File: config.mk
export PLATFORM = ihp-sg13g2
export DESIGN_NAME = sequential_group_borrow_subtractor
export DESIGN_NICKNAME = d
export VERILOG_FILES = /design/src/rtl/sequential_group_borrow_subtractor_pkg.sv /design/src/rtl/sequential_group_borrow_subtractor_lookahead.sv /design/src/rtl/sequential_group_borrow_subtractor.sv
export SDC_FILE = /design/constraint.sdc
export NUM_CORES = 1
export LEC_CHECK = 0
export BUFFER_PORTS_ARGS = -buffer_cell sg13g2_buf_2
export CAP_MARGIN = 40
export CORE_UTILIZATION = 43
export CTS_BUF_LIST = sg13g2_buf_2
export CTS_CLUSTER_SIZE = 6
export DETAILED_ROUTE_END_ITERATION = 7
export GPL_TIMING_DRIVEN = 1
export PLACE_DENSITY = 0.65
export SLEW_MARGIN = 5
export SYNTH_ARGS = -nofsm -noshare
export SYNTH_HDL_FRONTEND = slang
export SYNTH_SLANG_ARGS = --single-unit
File: constraint.sdc
create_clock -name clock -period 1.5 [get_ports clock]
set_input_delay 0.225 -clock clock [delete_from_list [all_inputs] [get_ports clock]]
set_output_delay 0.225 -clock clock [all_outputs]
set_load 0.1 [all_outputs]
File: src/rtl/sequential_group_borrow_subtractor_pkg.sv
// Shared types and defaults for the group-serial borrow-lookahead subtractor.
package sequential_group_borrow_subtractor_pkg;

  typedef enum logic [1:0] {
    S_IDLE = 2'd0,
    S_RUN  = 2'd1,
    S_DONE = 2'd2
  } state_e;

  localparam int DEFAULT_GROUP_WIDTH = 4;
  localparam int DEFAULT_GROUP_COUNT = 2;

  // Group index width. It never drops below one bit, so a single-group build still has a legal counter.
  function automatic int idx_width(input int n);
    return (n > 1) ? $clog2(n) : 1;
  endfunction

endpackage

File: src/rtl/sequential_group_borrow_subtractor_lookahead.sv
// One GROUP_WIDTH slice of subtraction: a - b - borrow_in using prefix generate/propagate borrows.
module group_borrow_lookahead #(
  parameter int GROUP_WIDTH = 4
) (
  input  logic [GROUP_WIDTH-1:0] a,
  input  logic [GROUP_WIDTH-1:0] b,
  input  logic                   borrow_in,
  output logic [GROUP_WIDTH-1:0] d,
  output logic                   borrow_out
);

  logic [GROUP_WIDTH-1:0] gen;
  logic [GROUP_WIDTH-1:0] prop;
  logic [GROUP_WIDTH:0]   brw;

  // A bit generates a borrow when a=0,b=1 and passes one through when a==b.
  assign gen  = ~a & b;
  assign prop = ~(a ^ b);

  always_comb begin
    logic gg;
    logic pp;
    gg     = 1'b0;
    pp     = 1'b1;
    brw    = '0;
    brw[0] = borrow_in;
    for (int i = 0; i < GROUP_WIDTH; i++) begin
      gg         = gen[i] | (prop[i] & gg);
      pp         = prop[i] & pp;
      brw[i + 1] = gg | (pp & borrow_in);
    end
  end

  assign d          = a ^ b ^ brw[GROUP_WIDTH-1:0];
  assign borrow_out = brw[GROUP_WIDTH];

endmodule

File: src/rtl/sequential_group_borrow_subtractor.sv
// Group-serial subtractor: one borrow-lookahead slice per cycle, LSB group first, registered results.
module sequential_group_borrow_subtractor
  import sequential_group_borrow_subtractor_pkg::*;
#(
  parameter int GROUP_WIDTH = DEFAULT_GROUP_WIDTH,
  parameter int GROUP_COUNT = DEFAULT_GROUP_COUNT,
  parameter int WIDTH       = GROUP_COUNT * GROUP_WIDTH
) (
  input  logic             clock,
  input  logic             reset,
  input  logic             start,
  input  logic [WIDTH-1:0] x,
  input  logic [WIDTH-1:0] y,
  input  logic             borrow_in,
  output logic             busy,
  output logic             done,
  output logic [WIDTH-1:0] z,
  output logic             borrow_out,
  output logic             overflow
);

  localparam int               IDX_W    = idx_width(GROUP_COUNT);
  localparam logic [IDX_W-1:0] LAST_IDX = IDX_W'(GROUP_COUNT - 1);

  state_e           state_q;
  logic [IDX_W-1:0] idx_q;
  logic [IDX_W-1:0] idx_d;
  logic [WIDTH-1:0] x_q;
  logic [WIDTH-1:0] y_q;
  logic [WIDTH-1:0] z_q;
  logic             borrow_q;
  logic             overflow_q;
  logic             busy_q;
  logic             done_q;

  int                     base;
  logic [GROUP_WIDTH-1:0] grp_a;
  logic [GROUP_WIDTH-1:0] grp_b;
  logic [GROUP_WIDTH-1:0] grp_d;
  logic                   grp_borrow;
  logic                   last_grp;
  logic                   overflow_d;

  assign base     = int'(idx_q) * GROUP_WIDTH;
  assign grp_a    = x_q[base +: GROUP_WIDTH];
  assign grp_b    = y_q[base +: GROUP_WIDTH];
  assign last_grp = (idx_q == LAST_IDX);
  assign idx_d    = last_grp ? '0 : idx_q + 1'b1;

  // The last slice carries the result MSB, so signed overflow is decided in that cycle.
  assign overflow_d = (x_q[WIDTH-1] != y_q[WIDTH-1]) && (grp_d[GROUP_WIDTH-1] != x_q[WIDTH-1]);

  group_borrow_lookahead #(
    .GROUP_WIDTH(GROUP_WIDTH)
  ) u_group (
    .a         (grp_a),
    .b         (grp_b),
    .borrow_in (borrow_q),
    .d         (grp_d),
    .borrow_out(grp_borrow)
  );

  // borrow_q is the running inter-group borrow; once the run ends it is the final borrow_out.
  always_ff @(posedge clock) begin
    if (reset) begin
      state_q    <= S_IDLE;
      idx_q      <= '0;
      x_q        <= '0;
      y_q        <= '0;
      z_q        <= '0;
      borrow_q   <= 1'b0;
      overflow_q <= 1'b0;
      busy_q     <= 1'b0;
      done_q     <= 1'b0;
    end else begin
      case (state_q)
        S_IDLE, S_DONE: begin
          done_q <= 1'b0;
          if (start) begin
            state_q    <= S_RUN;
            busy_q     <= 1'b1;
            x_q        <= x;
            y_q        <= y;
            borrow_q   <= borrow_in;
            idx_q      <= '0;
            z_q        <= '0;
            overflow_q <= 1'b0;
          end
        end
        S_RUN: begin
          z_q[base +: GROUP_WIDTH] <= grp_d;
          borrow_q                 <= grp_borrow;
          idx_q                    <= idx_d;
          if (last_grp) begin
            state_q    <= S_DONE;
            busy_q     <= 1'b0;
            done_q     <= 1'b1;
            overflow_q <= overflow_d;
          end
        end
        default: begin
          state_q <= S_IDLE;
          busy_q  <= 1'b0;
          done_q  <= 1'b0;
        end
      endcase
    end
  end

  assign busy       = busy_q;
  assign done       = done_q;
  assign z          = z_q;
  assign borrow_out = borrow_q;
  assign overflow   = overflow_q;

endmodule

After elaboration in Yosys (flattened, before gate mapping)
Cells that the tools add are included.
{"block": "op_classes", "n_shift": 4, "mux": 16, "add_sub_neg": 2, "reduce_logical": 9, "n_bitwise": 23, "n_eq_ne": 6}
{"operator": "$neg A3 Y33", "count": 1}
{"operator": "$shift A4 B33 Y8 const A", "count": 1}
{"operator": "$shiftx A4 B33 Y8", "count": 1}
{"operator": "$pmux W8 S2", "count": 1}
{"operator": "$shiftx A8 B4 Y4", "count": 2}
{"operator": "$and A1 B1 Y1", "count": 10}
{"operator": "$bwmux W8", "count": 1}
{"operator": "$mux W8", "count": 1}
{"operator": "$not A4 Y4", "count": 2}
{"operator": "$pmux W1 S2", "count": 4}
{"operator": "$xor A4 B4 Y4", "count": 2}
{"operator": "$or A1 B1 Y1", "count": 7}
{"operator": "$mux W1", "count": 6}
{"operator": "$reduce_and A2 Y1", "count": 3}
{"operator": "$and A4 B4 Y4", "count": 1}
{"operator": "$mux W2", "count": 2}
{"operator": "$ne A2 B2 Y1 const B", "count": 2}
{"operator": "$pmux W2 S2", "count": 1}
{"operator": "$reduce_or A2 Y1", "count": 2}
{"operator": "$reduce_and A3 Y1", "count": 1}
{"operator": "$eq A2 B1 Y1 const B", "count": 1}
{"operator": "$eq A2 B2 Y1 const B", "count": 1}
{"operator": "$logic_not A2 Y1", "count": 1}
{"operator": "$ne A1 B1 Y1", "count": 2}
{"operator": "other kinds (4)", "count": 4}
{"block": "word_totals", "regBits": 31, "output_inout_bits": 12, "word_cells": 69}

Depth between registers and ports, before layout
Gate-level depths: netlist (run 1).
{"block": "logic_depth", "depth_word": 13, "depth_mapped": 6}

Cells and area by module
A second synthesis (run 1) with hierarchy kept.
{"block": "hier_totals", "cells_unflattened": 171, "area_unflattened_um2": 2932.1}
{"module": "sequential_group_borrow_subtractor", "area_per_inst_um2": 2667.2, "seq_area_each_um2": 1469.7, "instances": 1, "cells_each": 145}
{"module": "group_borrow_lookahead", "area_per_inst_um2": 264.9, "seq_area_each_um2": 0.0, "instances": 1, "cells_each": 26}

Least setup slack after synthesis (run 1)
Ideal clock, no wire load.
{"block": "synth_path", "path_kind": "reg2reg", "from": "register borrow_q (netlist: borrow_out)", "to": "register z_q[7] (netlist: z[7])", "stages_incl_launch_ff": 7, "synth_period_minus_slack_ns": 1.410, "arrival_ns": 1.285, "path_slack_ns": 0.090, "cell_sequence": "dfrbpq_1 -> inv_1 -> o21ai_1 -> a221oi_1 -> o21ai_1 -> xnor2_1 -> o21ai_1"}
{"block": "synth_via", "elab_chain_len": 6, "elab_cells_between_ends": 10, "classes_between": "1 x shift; 2 x mux; 7 x bitwise"}
{"element": "from (decl)", "line": "sequential_group_borrow_subtractor.sv:31", "source": "logic borrow_q;"}
{"element": "from (signal assigned)", "line": "sequential_group_borrow_subtractor.sv:84", "source": "borrow_q <= borrow_in;"}
{"element": "from (signal assigned)", "line": "sequential_group_borrow_subtractor.sv:92", "source": "borrow_q <= grp_borrow;"}
{"element": "$and A1 B1 Y1", "line": "sequential_group_borrow_subtractor_lookahead.sv:30", "source": "brw[i + 1] = gg | (pp & borrow_in);"}
{"element": "$or A1 B1 Y1", "line": "sequential_group_borrow_subtractor_lookahead.sv:30"}
{"element": "$xor A4 B4 Y4 *", "line": "sequential_group_borrow_subtractor_lookahead.sv:34", "source": "assign d = a ^ b ^ brw[GROUP_WIDTH-1:0];"}
{"element": "$shiftx A4 B33 Y8 *", "line": "sequential_group_borrow_subtractor.sv:91", "source": "z_q[base +: GROUP_WIDTH] <= grp_d;"}
{"element": "$bwmux W8 *", "line": "sequential_group_borrow_subtractor.sv:91"}
{"element": "$pmux W8 S2 *", "line": "sequential_group_borrow_subtractor.sv:76", "source": "case (state_q)"}
{"element": "to (signal, indexed assignment)", "line": "sequential_group_borrow_subtractor.sv:91"}
{"element": "to (decl)", "line": "sequential_group_borrow_subtractor.sv:30", "source": "logic [WIDTH-1:0] z_q;"}
Every way passes the cells marked *; elsewhere a longest branch is shown, timed or not.
A chain may end at the register's enable or synchronous reset.

Worst setup path in the final report (run 1)
Ends and elaborated chain as after synthesis.

==> impl_metrics.env, run 1 <==
export IMPL_status="finished, final reports clean"
export IMPL_port_buffers=31
export IMPL_p_leak_nw=191.5
export IMPL_taps=0
export IMPL_cts_setup_buffers=0
export IMPL_clk_latency_ps=240
export IMPL_final_util=0.5445
export IMPL_drc=0
export IMPL_gp_congestion=0.4664
export IMPL_wl_metal2_um=2855
export IMPL_cp_max_fo=6
export IMPL_cp_data_arrival_time_ps=1360
export IMPL_hold_buffers=0
export IMPL_tritoncts="done"
export IMPL_startpoint="borrow_out"
export IMPL_slew_headroom=0.8956
export IMPL_drv_fanout=0
export IMPL_crit_type="reg -> reg"
export IMPL_first_global_vias=1441
export IMPL_cp_end_kind="flip-flop"
export IMPL_rsz0062_at_grt="no"
export IMPL_final_layout_size_suffix_gt1_frac=0.1815
export IMPL_routed_wl_um=5033
export IMPL_hp_start="y[5]"
export IMPL_power_density_nw_per_um2=495.1
export IMPL_tightestPinTransition_ps=261.9
export IMPL_antenna_found_initial=0
export IMPL_synth_cell_types=24
export IMPL_drv_slew=0
export IMPL_clock_skew_ps=5.895
export IMPL_rows=21
export IMPL_critPathLaunchType="flip-flop"
export IMPL_grt_overflow=0
export IMPL_tritoncts_num_buffers=9
export IMPL_die_h_um=116.4
export IMPL_post_cts_resized=0
export IMPL_dp_cells=248
export IMPL_wire_per_inst_um=19.43
export IMPL_nets=279
export IMPL_worst_hold_slack_ps=147.7
export IMPL_ys_seq_elements=30
export IMPL_worstPathRequired_ps=1620
export IMPL_max_freq_mhz=805.3
export IMPL_period_needed_ps=1242
export IMPL_metal3_length_um=2130
export IMPL_root_buffer="buf_2"
export IMPL_area_growth_pct=22.43
export IMPL_core_sq_um=6401
export IMPL_cts_max_level=3
export IMPL_setup_tns_final_ps=0
export IMPL_max_vdd_ir_drop_mv=5.733
export IMPL_die_w_um=116.4
export IMPL_num_antenna_cells=0
export IMPL_vias_per_cell=5.147
export IMPL_syn_avg_cell_area_sq_um=15.64
export IMPL_final_cell_mix="45 x nand2_1, 41 x buf_2, 30 x dfrbpq_1, 30 x tiehi, 29 x a21oi_1"
export IMPL_synth_seq_area_share=0.5163
export IMPL_dp_final_hpwl_um=4129
export IMPL_hold_viol=0
export IMPL_numClockSinks=30
export IMPL_first_pass_iters=4
export IMPL_synthesis_instances=182
export IMPL_initial_utilization=0.4447
export IMPL_drtAntennaViolNets=0
export IMPL_ios=32
export IMPL_finalSetupViolations=0
export IMPL_layout_commonest_cell="nand2_1"
export IMPL_max_cap_violations=0
export IMPL_grt_start_max_net_pins=9
export IMPL_grt_use_total=0.05600
export IMPL_die_area_sq_um=13540
export IMPL_clockBufferDepth=2
export IMPL_regToRegStartpoint="borrow_out"
export IMPL_clkSlewWorstSetupHoldPaths_ps=50
export IMPL_wl_metal4_um=23
export IMPL_fin_cells=259
export IMPL_worst_slack_ps=258.3
export IMPL_grt_pass1_wl_um=8460
export IMPL_final_period_utilization=0.8278
export IMPL_dp_slack_ps=278.5
export IMPL_yosys_warnings=1
export IMPL_dr_total_vias=1333
export IMPL_syn_area_sq_um=2847
export IMPL_hold_class="in -> reg"
export IMPL_topRoutingLayerUsed="Metal5"
export IMPL_drt_iter0_markers=49
-- Yosys cell counts --
master	n	share of area
nand2b_1	7	0.022
nand4_1	2	0.0076
xnor2_1	6	0.031
nor2_1	6	0.015
buf_1	6	0.015
nand3b_1	1	0.0045
dfrbpq_1	30	0.52
or3_2	1	0.0051
nor3_1	3	0.0096
a21oi_1	29	0.092
and2_1	1	0.0032
xor2_1	2	0.010
nor2b_1	8	0.025
buf_4	2	0.010
a21oi_2	1	0.0051
nand2_1	45	0.11
nand3_1	7	0.022
tiehi	1	0.0025
mux2_2	2	0.014
a221oi_1	2	0.010
inv_1	6	0.011
mux2_1	2	0.013
a22oi_1	1	0.0038
o21ai_1	11	0.035
-- worst max-delay path: stages, from the launching register on --
cell	delay, ps
dfrbpq_1	260
inv_1	110
o21ai_1	130
a221oi_1	130
o21ai_1	230
xnor2_1	160
o21ai_1	80
-- cells by family (layout without fill, tap and decap cells) --
logic type      Yosys count  after routing  synth area share
xor+xnor                  8              8           0.04079
flops                    30             30            0.5163
other cells               1             30          0.002549
compound gates           44             44            0.1466
buf+inv                  14             62           0.03697
mux                       4              4           0.02677
simple gates             81             81            0.2301
-- path summary, 6_finish.rpt --
kind,slack [ps],endpoint,depth (start not counted)
max,260,z[7],6
min,150,y_q[5],3
max reg2reg,260,z[7],6
min reg2reg,290,z[7],2
-- area by class of cell --
cell class,instances,area (sq um)
Multi-Input combinational cell,137,1265
Clock buffer,9,81.65
Tie cell,30,217.7
Sequential cell,30,1470
Clock inverter,2,10.89
Timing Repair Buffer,45,408.2
Fill cell,389,2916
Inverter,6,32.66
-- stage by stage --
step	power, mW	cell area [sq um]
detailed placement	1.444	3393
CTS	1.740	3485
global route	1.802	3485
global placement	1.440	3393
floorplan	1.368	3057
finish	1.726	3485
-- report_power, final --
group	switching, mW	internal, mW
Combinational	0.173	0.0980
Clock	0.176	0.121
Sequential	0.0239	1.13
-- routing by layer --
metal,track usage,vias to the layer above
Metal1,-,756
Metal2,0.1461,565
Metal3,0.08583,10
Metal5,0,-
Metal4,0,2
-- flip-flops by register name, indices dropped and copies added, names as in the netlist --
register	cells
x_q	8
y_q	8
z	8
borrow_out	1
busy	1
done	1
idx_q	1
overflow	1
state_q	1
Power figures use the tool's default switching activity.
==> run 2: changes to the inputs <==
Settings changed: ABC_AREA set to 1, PLACE_DENSITY 0.65 to 0.66.
Clock period 1.5 ns to 1.2 ns, I/O delays scaled along.
==> impl_metrics.env, run 2 <==
export IMPL_status="finished, final reports clean"
export IMPL_synth_compound_area_frac=0.1747
export IMPL_root_buffer="buf_2"
export IMPL_ys_top_cells_by_area="dfrbpq_1 53%, a21oi_1 9.9%, nand2_1 8.7%"
export IMPL_core_sq_um=6024
export IMPL_synthesis_instances=188
export IMPL_drc=0
export IMPL_yosys_warnings=1
export IMPL_nets=296
export IMPL_holdPathEnd="y_q[7]"
export IMPL_critical_path_buf_inv_count=2
export IMPL_synthSimpleGateAreaFrac=0.1734
export IMPL_synth_cell_types=17
export IMPL_cts_max_level=3
export IMPL_ys_flop_type="dfrbpq_1"
export IMPL_final_layout_size_suffix_gt1_frac=0.2214
export IMPL_clockBufferDepth=2
export IMPL_r2r_cells=12
export IMPL_rsz0062_at_grt="yes"
export IMPL_r2r_slack_ps=8
export IMPL_rows=20
export IMPL_hold_class="in -> reg"
export IMPL_first_pass_iters=4
export IMPL_synth_xor_area_frac=0.03164
export IMPL_max_vdd_ir_drop_mv=10.74
export IMPL_syn_avg_cell_area_sq_um=14.64
export IMPL_pwr_share_seq=0.623
export IMPL_die_area_sq_um=13230
export IMPL_initial_utilization=0.4569
export IMPL_port_buffers=31
export IMPL_multiInputGateArea_sq_um=1069
export IMPL_final_util=0.5861
export IMPL_synthMuxAreaShare=0
export IMPL_cpMostUsedCell="nand2_2"
export IMPL_final_cell_mix="47 x buf_2, 32 x inv_1, 30 x a21oi_1, 30 x tiehi, 29 x nand2_1"
export IMPL_antenna_found_initial=0
export IMPL_hp_start="y[7]"
export IMPL_fillers=357
export IMPL_slew_headroom=0.9129
export IMPL_first_global_vias=1291
export IMPL_cp_end_kind="flip-flop"
export IMPL_vias_per_cell=4.625
export IMPL_critPathMaxStageDelay_ps=210
export IMPL_numClockSinks=30
export IMPL_cp_data_arrival_time_ps=1320
export IMPL_area_growth_pct=28.28
export IMPL_comb_power_share=0.183
export IMPL_taps=0
export IMPL_syn_area_sq_um=2752
export IMPL_p_clk_frac=0.194
export IMPL_ios=32
export IMPL_die_h_um=115.0
export IMPL_tritoncts="done"
export IMPL_die_w_um=115.0
export IMPL_switching_share=0.2326
export IMPL_synth_top_cells_by_count="33 x nand2_1, 30 x a21oi_1, 30 x dfrbpq_1, 30 x inv_1, 23 x o21ai_1"
export IMPL_gp_congestion=0.4714
export IMPL_synth_most_common_cell="nand2_1"
export IMPL_max_cap_violations=0
export IMPL_hold_depth=3
export IMPL_clkSlewWorstSetupHoldPaths_ps=60
export IMPL_drv_fanout=0
export IMPL_tritoncts_num_buffers=9
export IMPL_hold_viol=0
export IMPL_drtAntennaViolNets=0
export IMPL_grt_start_max_net_pins=9
export IMPL_final_period_utilization=0.9931
export IMPL_crit_type="reg -> reg"
export IMPL_drv_slew=0
export IMPL_r2r_end="overflow"
export IMPL_p_sw_mw=0.5469
export IMPL_path_delay_family="simple AND/OR/NAND/NOR gates"
export IMPL_regArea_sq_um=1475
export IMPL_internal_power_mw=1.804
export IMPL_dp_final_hpwl_um=3577
export IMPL_p_total_mw=2.351
export IMPL_dr_total_vias=1295
export IMPL_routed_wl_um=4529
export IMPL_clk_latency_ps=250
export IMPL_crit_chain="buf_8 > o21ai_1 > buf_1 > nand2b_1 > nand2_2 > nand2_2 > nand2_1 > nand2_2 > nand2_2 > nand2_1 > nand3_1 > a21oi_1"
export IMPL_worst_slack_ps=8.292
export IMPL_grt_pass1_wl_um=7315
export IMPL_synth_seq_area_share=0.5339
export IMPL_regToRegStartpoint="idx_q"
export IMPL_layout_commonest_cell="buf_2"
export IMPL_synth_comb_area_leader="compound AO/OA/AOI/OAI gates"
export IMPL_drt_iter0_markers=24
export IMPL_worst_hold_slack_ps=87.14
export IMPL_clock_skew_ps=9.486
export IMPL_wire_per_inst_um=16.18
export IMPL_yosysTopAreaCell="dfrbpq_1"
export IMPL_critPathLaunchType="flip-flop"
export IMPL_grt_overflow=0
export IMPL_finalSetupViolations=0
export IMPL_worstPathRequired_ps=1330
export IMPL_cp_max_fo=8
export IMPL_tightestPinTransition_ps=218.4
export IMPL_ys_seq_elements=30
export IMPL_dp_slack_ps=-9.462
export IMPL_grt_use_total=0.05357
export IMPL_max_freq_mhz=839.1
export IMPL_slowest_stage="dfrbpq_2"
export IMPL_num_antenna_cells=0
export IMPL_period_needed_ps=1192
export IMPL_p_leak_nw=166.6
export IMPL_power_density_nw_per_um2=665.9
export IMPL_yosysTopAreaCellShare=0.5339
-- run 2: cell types whose count changed in the layout (fill, tap and decap cells not counted), sizes merged, moves of 3 or more --
cell | previous run | this run
o21ai | 11 | 23
nand2 | 45 | 37
mux2 | 4 | 0
nor2b | 8 | 1
nor2 | 6 | 13
nand3 | 7 | 4
inv | 8 | 33
buf | 54 | 67
-- run 2: final cells by class --
cell class              instances  share of cell area
clock buffers                  13             0.03340
clock inverters                 2            0.003083
inverters                      31             0.04830
multi-input cells             120              0.3027
flip-flops and latches         30              0.4178
tie cells                      30             0.06166
repair buffers                 54              0.1331
-- run 2: per-layer routing --
layer,GRT usage,wire [um]
Metal2,0.1345,2453
Metal3,0.08549,2049
Metal4,0,26
Metal5,0,0
-- run 2: cells by family after synthesis --
group,after synthesis
buf+inv,37
other cells,1
compound gates,53
simple gates,61
xor+xnor,6
flops,30
-- run 2: worst max-delay path by stage --
| stage | from | end | slack (ps) | depth (start not counted) |
|---|---|---|---|---|
| detailed placement | idx_q | overflow | -9 | 11 |
| CTS | idx_q | overflow | 20 | 14 |
| floorplan | idx_q | overflow | 40 | 11 |
| global route | idx_q | overflow | -100 | 13 |
| finish | idx_q | overflow | 8 | 12 |
| global placement | idx_q | overflow | 40 | 11 |
-- run 2: power by group through the flow --
| stage | logic [mW] | registers (mW) | clock network (mW) |
|---|---|---|---|
| 3_3_place_gp | 0.412 | 1.48 | 0 |
| 2_1_floorplan | 0.224 | 1.56 | 0 |
| 5_1_grt | 0.478 | 1.47 | 0.520 |
| 4_1_cts | 0.420 | 1.47 | 0.468 |
| 6_report | 0.430 | 1.47 | 0.455 |
| 3_5_place_dp | 0.416 | 1.48 | 0 |
-- run 2: timing repair --
item | in CTS | in global routing
pin swaps | 2 | 9
endpoints found under the setup margin | 1 | 6
hold buffers | 0 | 0
gates resized for setup | 1 | 7
setup buffers | 1 | 3
hold endpoints to repair | 0 | 0
-- run 2: stage by stage --
| step | cell area (sq um) | setup TNS [ps] | std cells |
|---|---|---|---|
| after global placement | 3346 | 0 | 261 |
| after floorplan | 2967 | 0 | 217 |
| after global routing | 3531 | -277.5 | 280 |
| after CTS | 3484 | 0 | 277 |
| final | 3531 | 0 | 280 |
| after detailed placement | 3346 | -9.462 | 261 |
-- run 2: worst register-to-register path, stage delays in order, from the launching register on --
cell and delay [ps]:
dfrbpq_2 210, buf_8 90, o21ai_1 140, buf_1 100, nand2b_1 70, nand2_2 70, nand2_2 40, nand2_1 60
nand2_2 50, nand2_2 70, nand2_1 40, nand3_1 70, a21oi_1 80
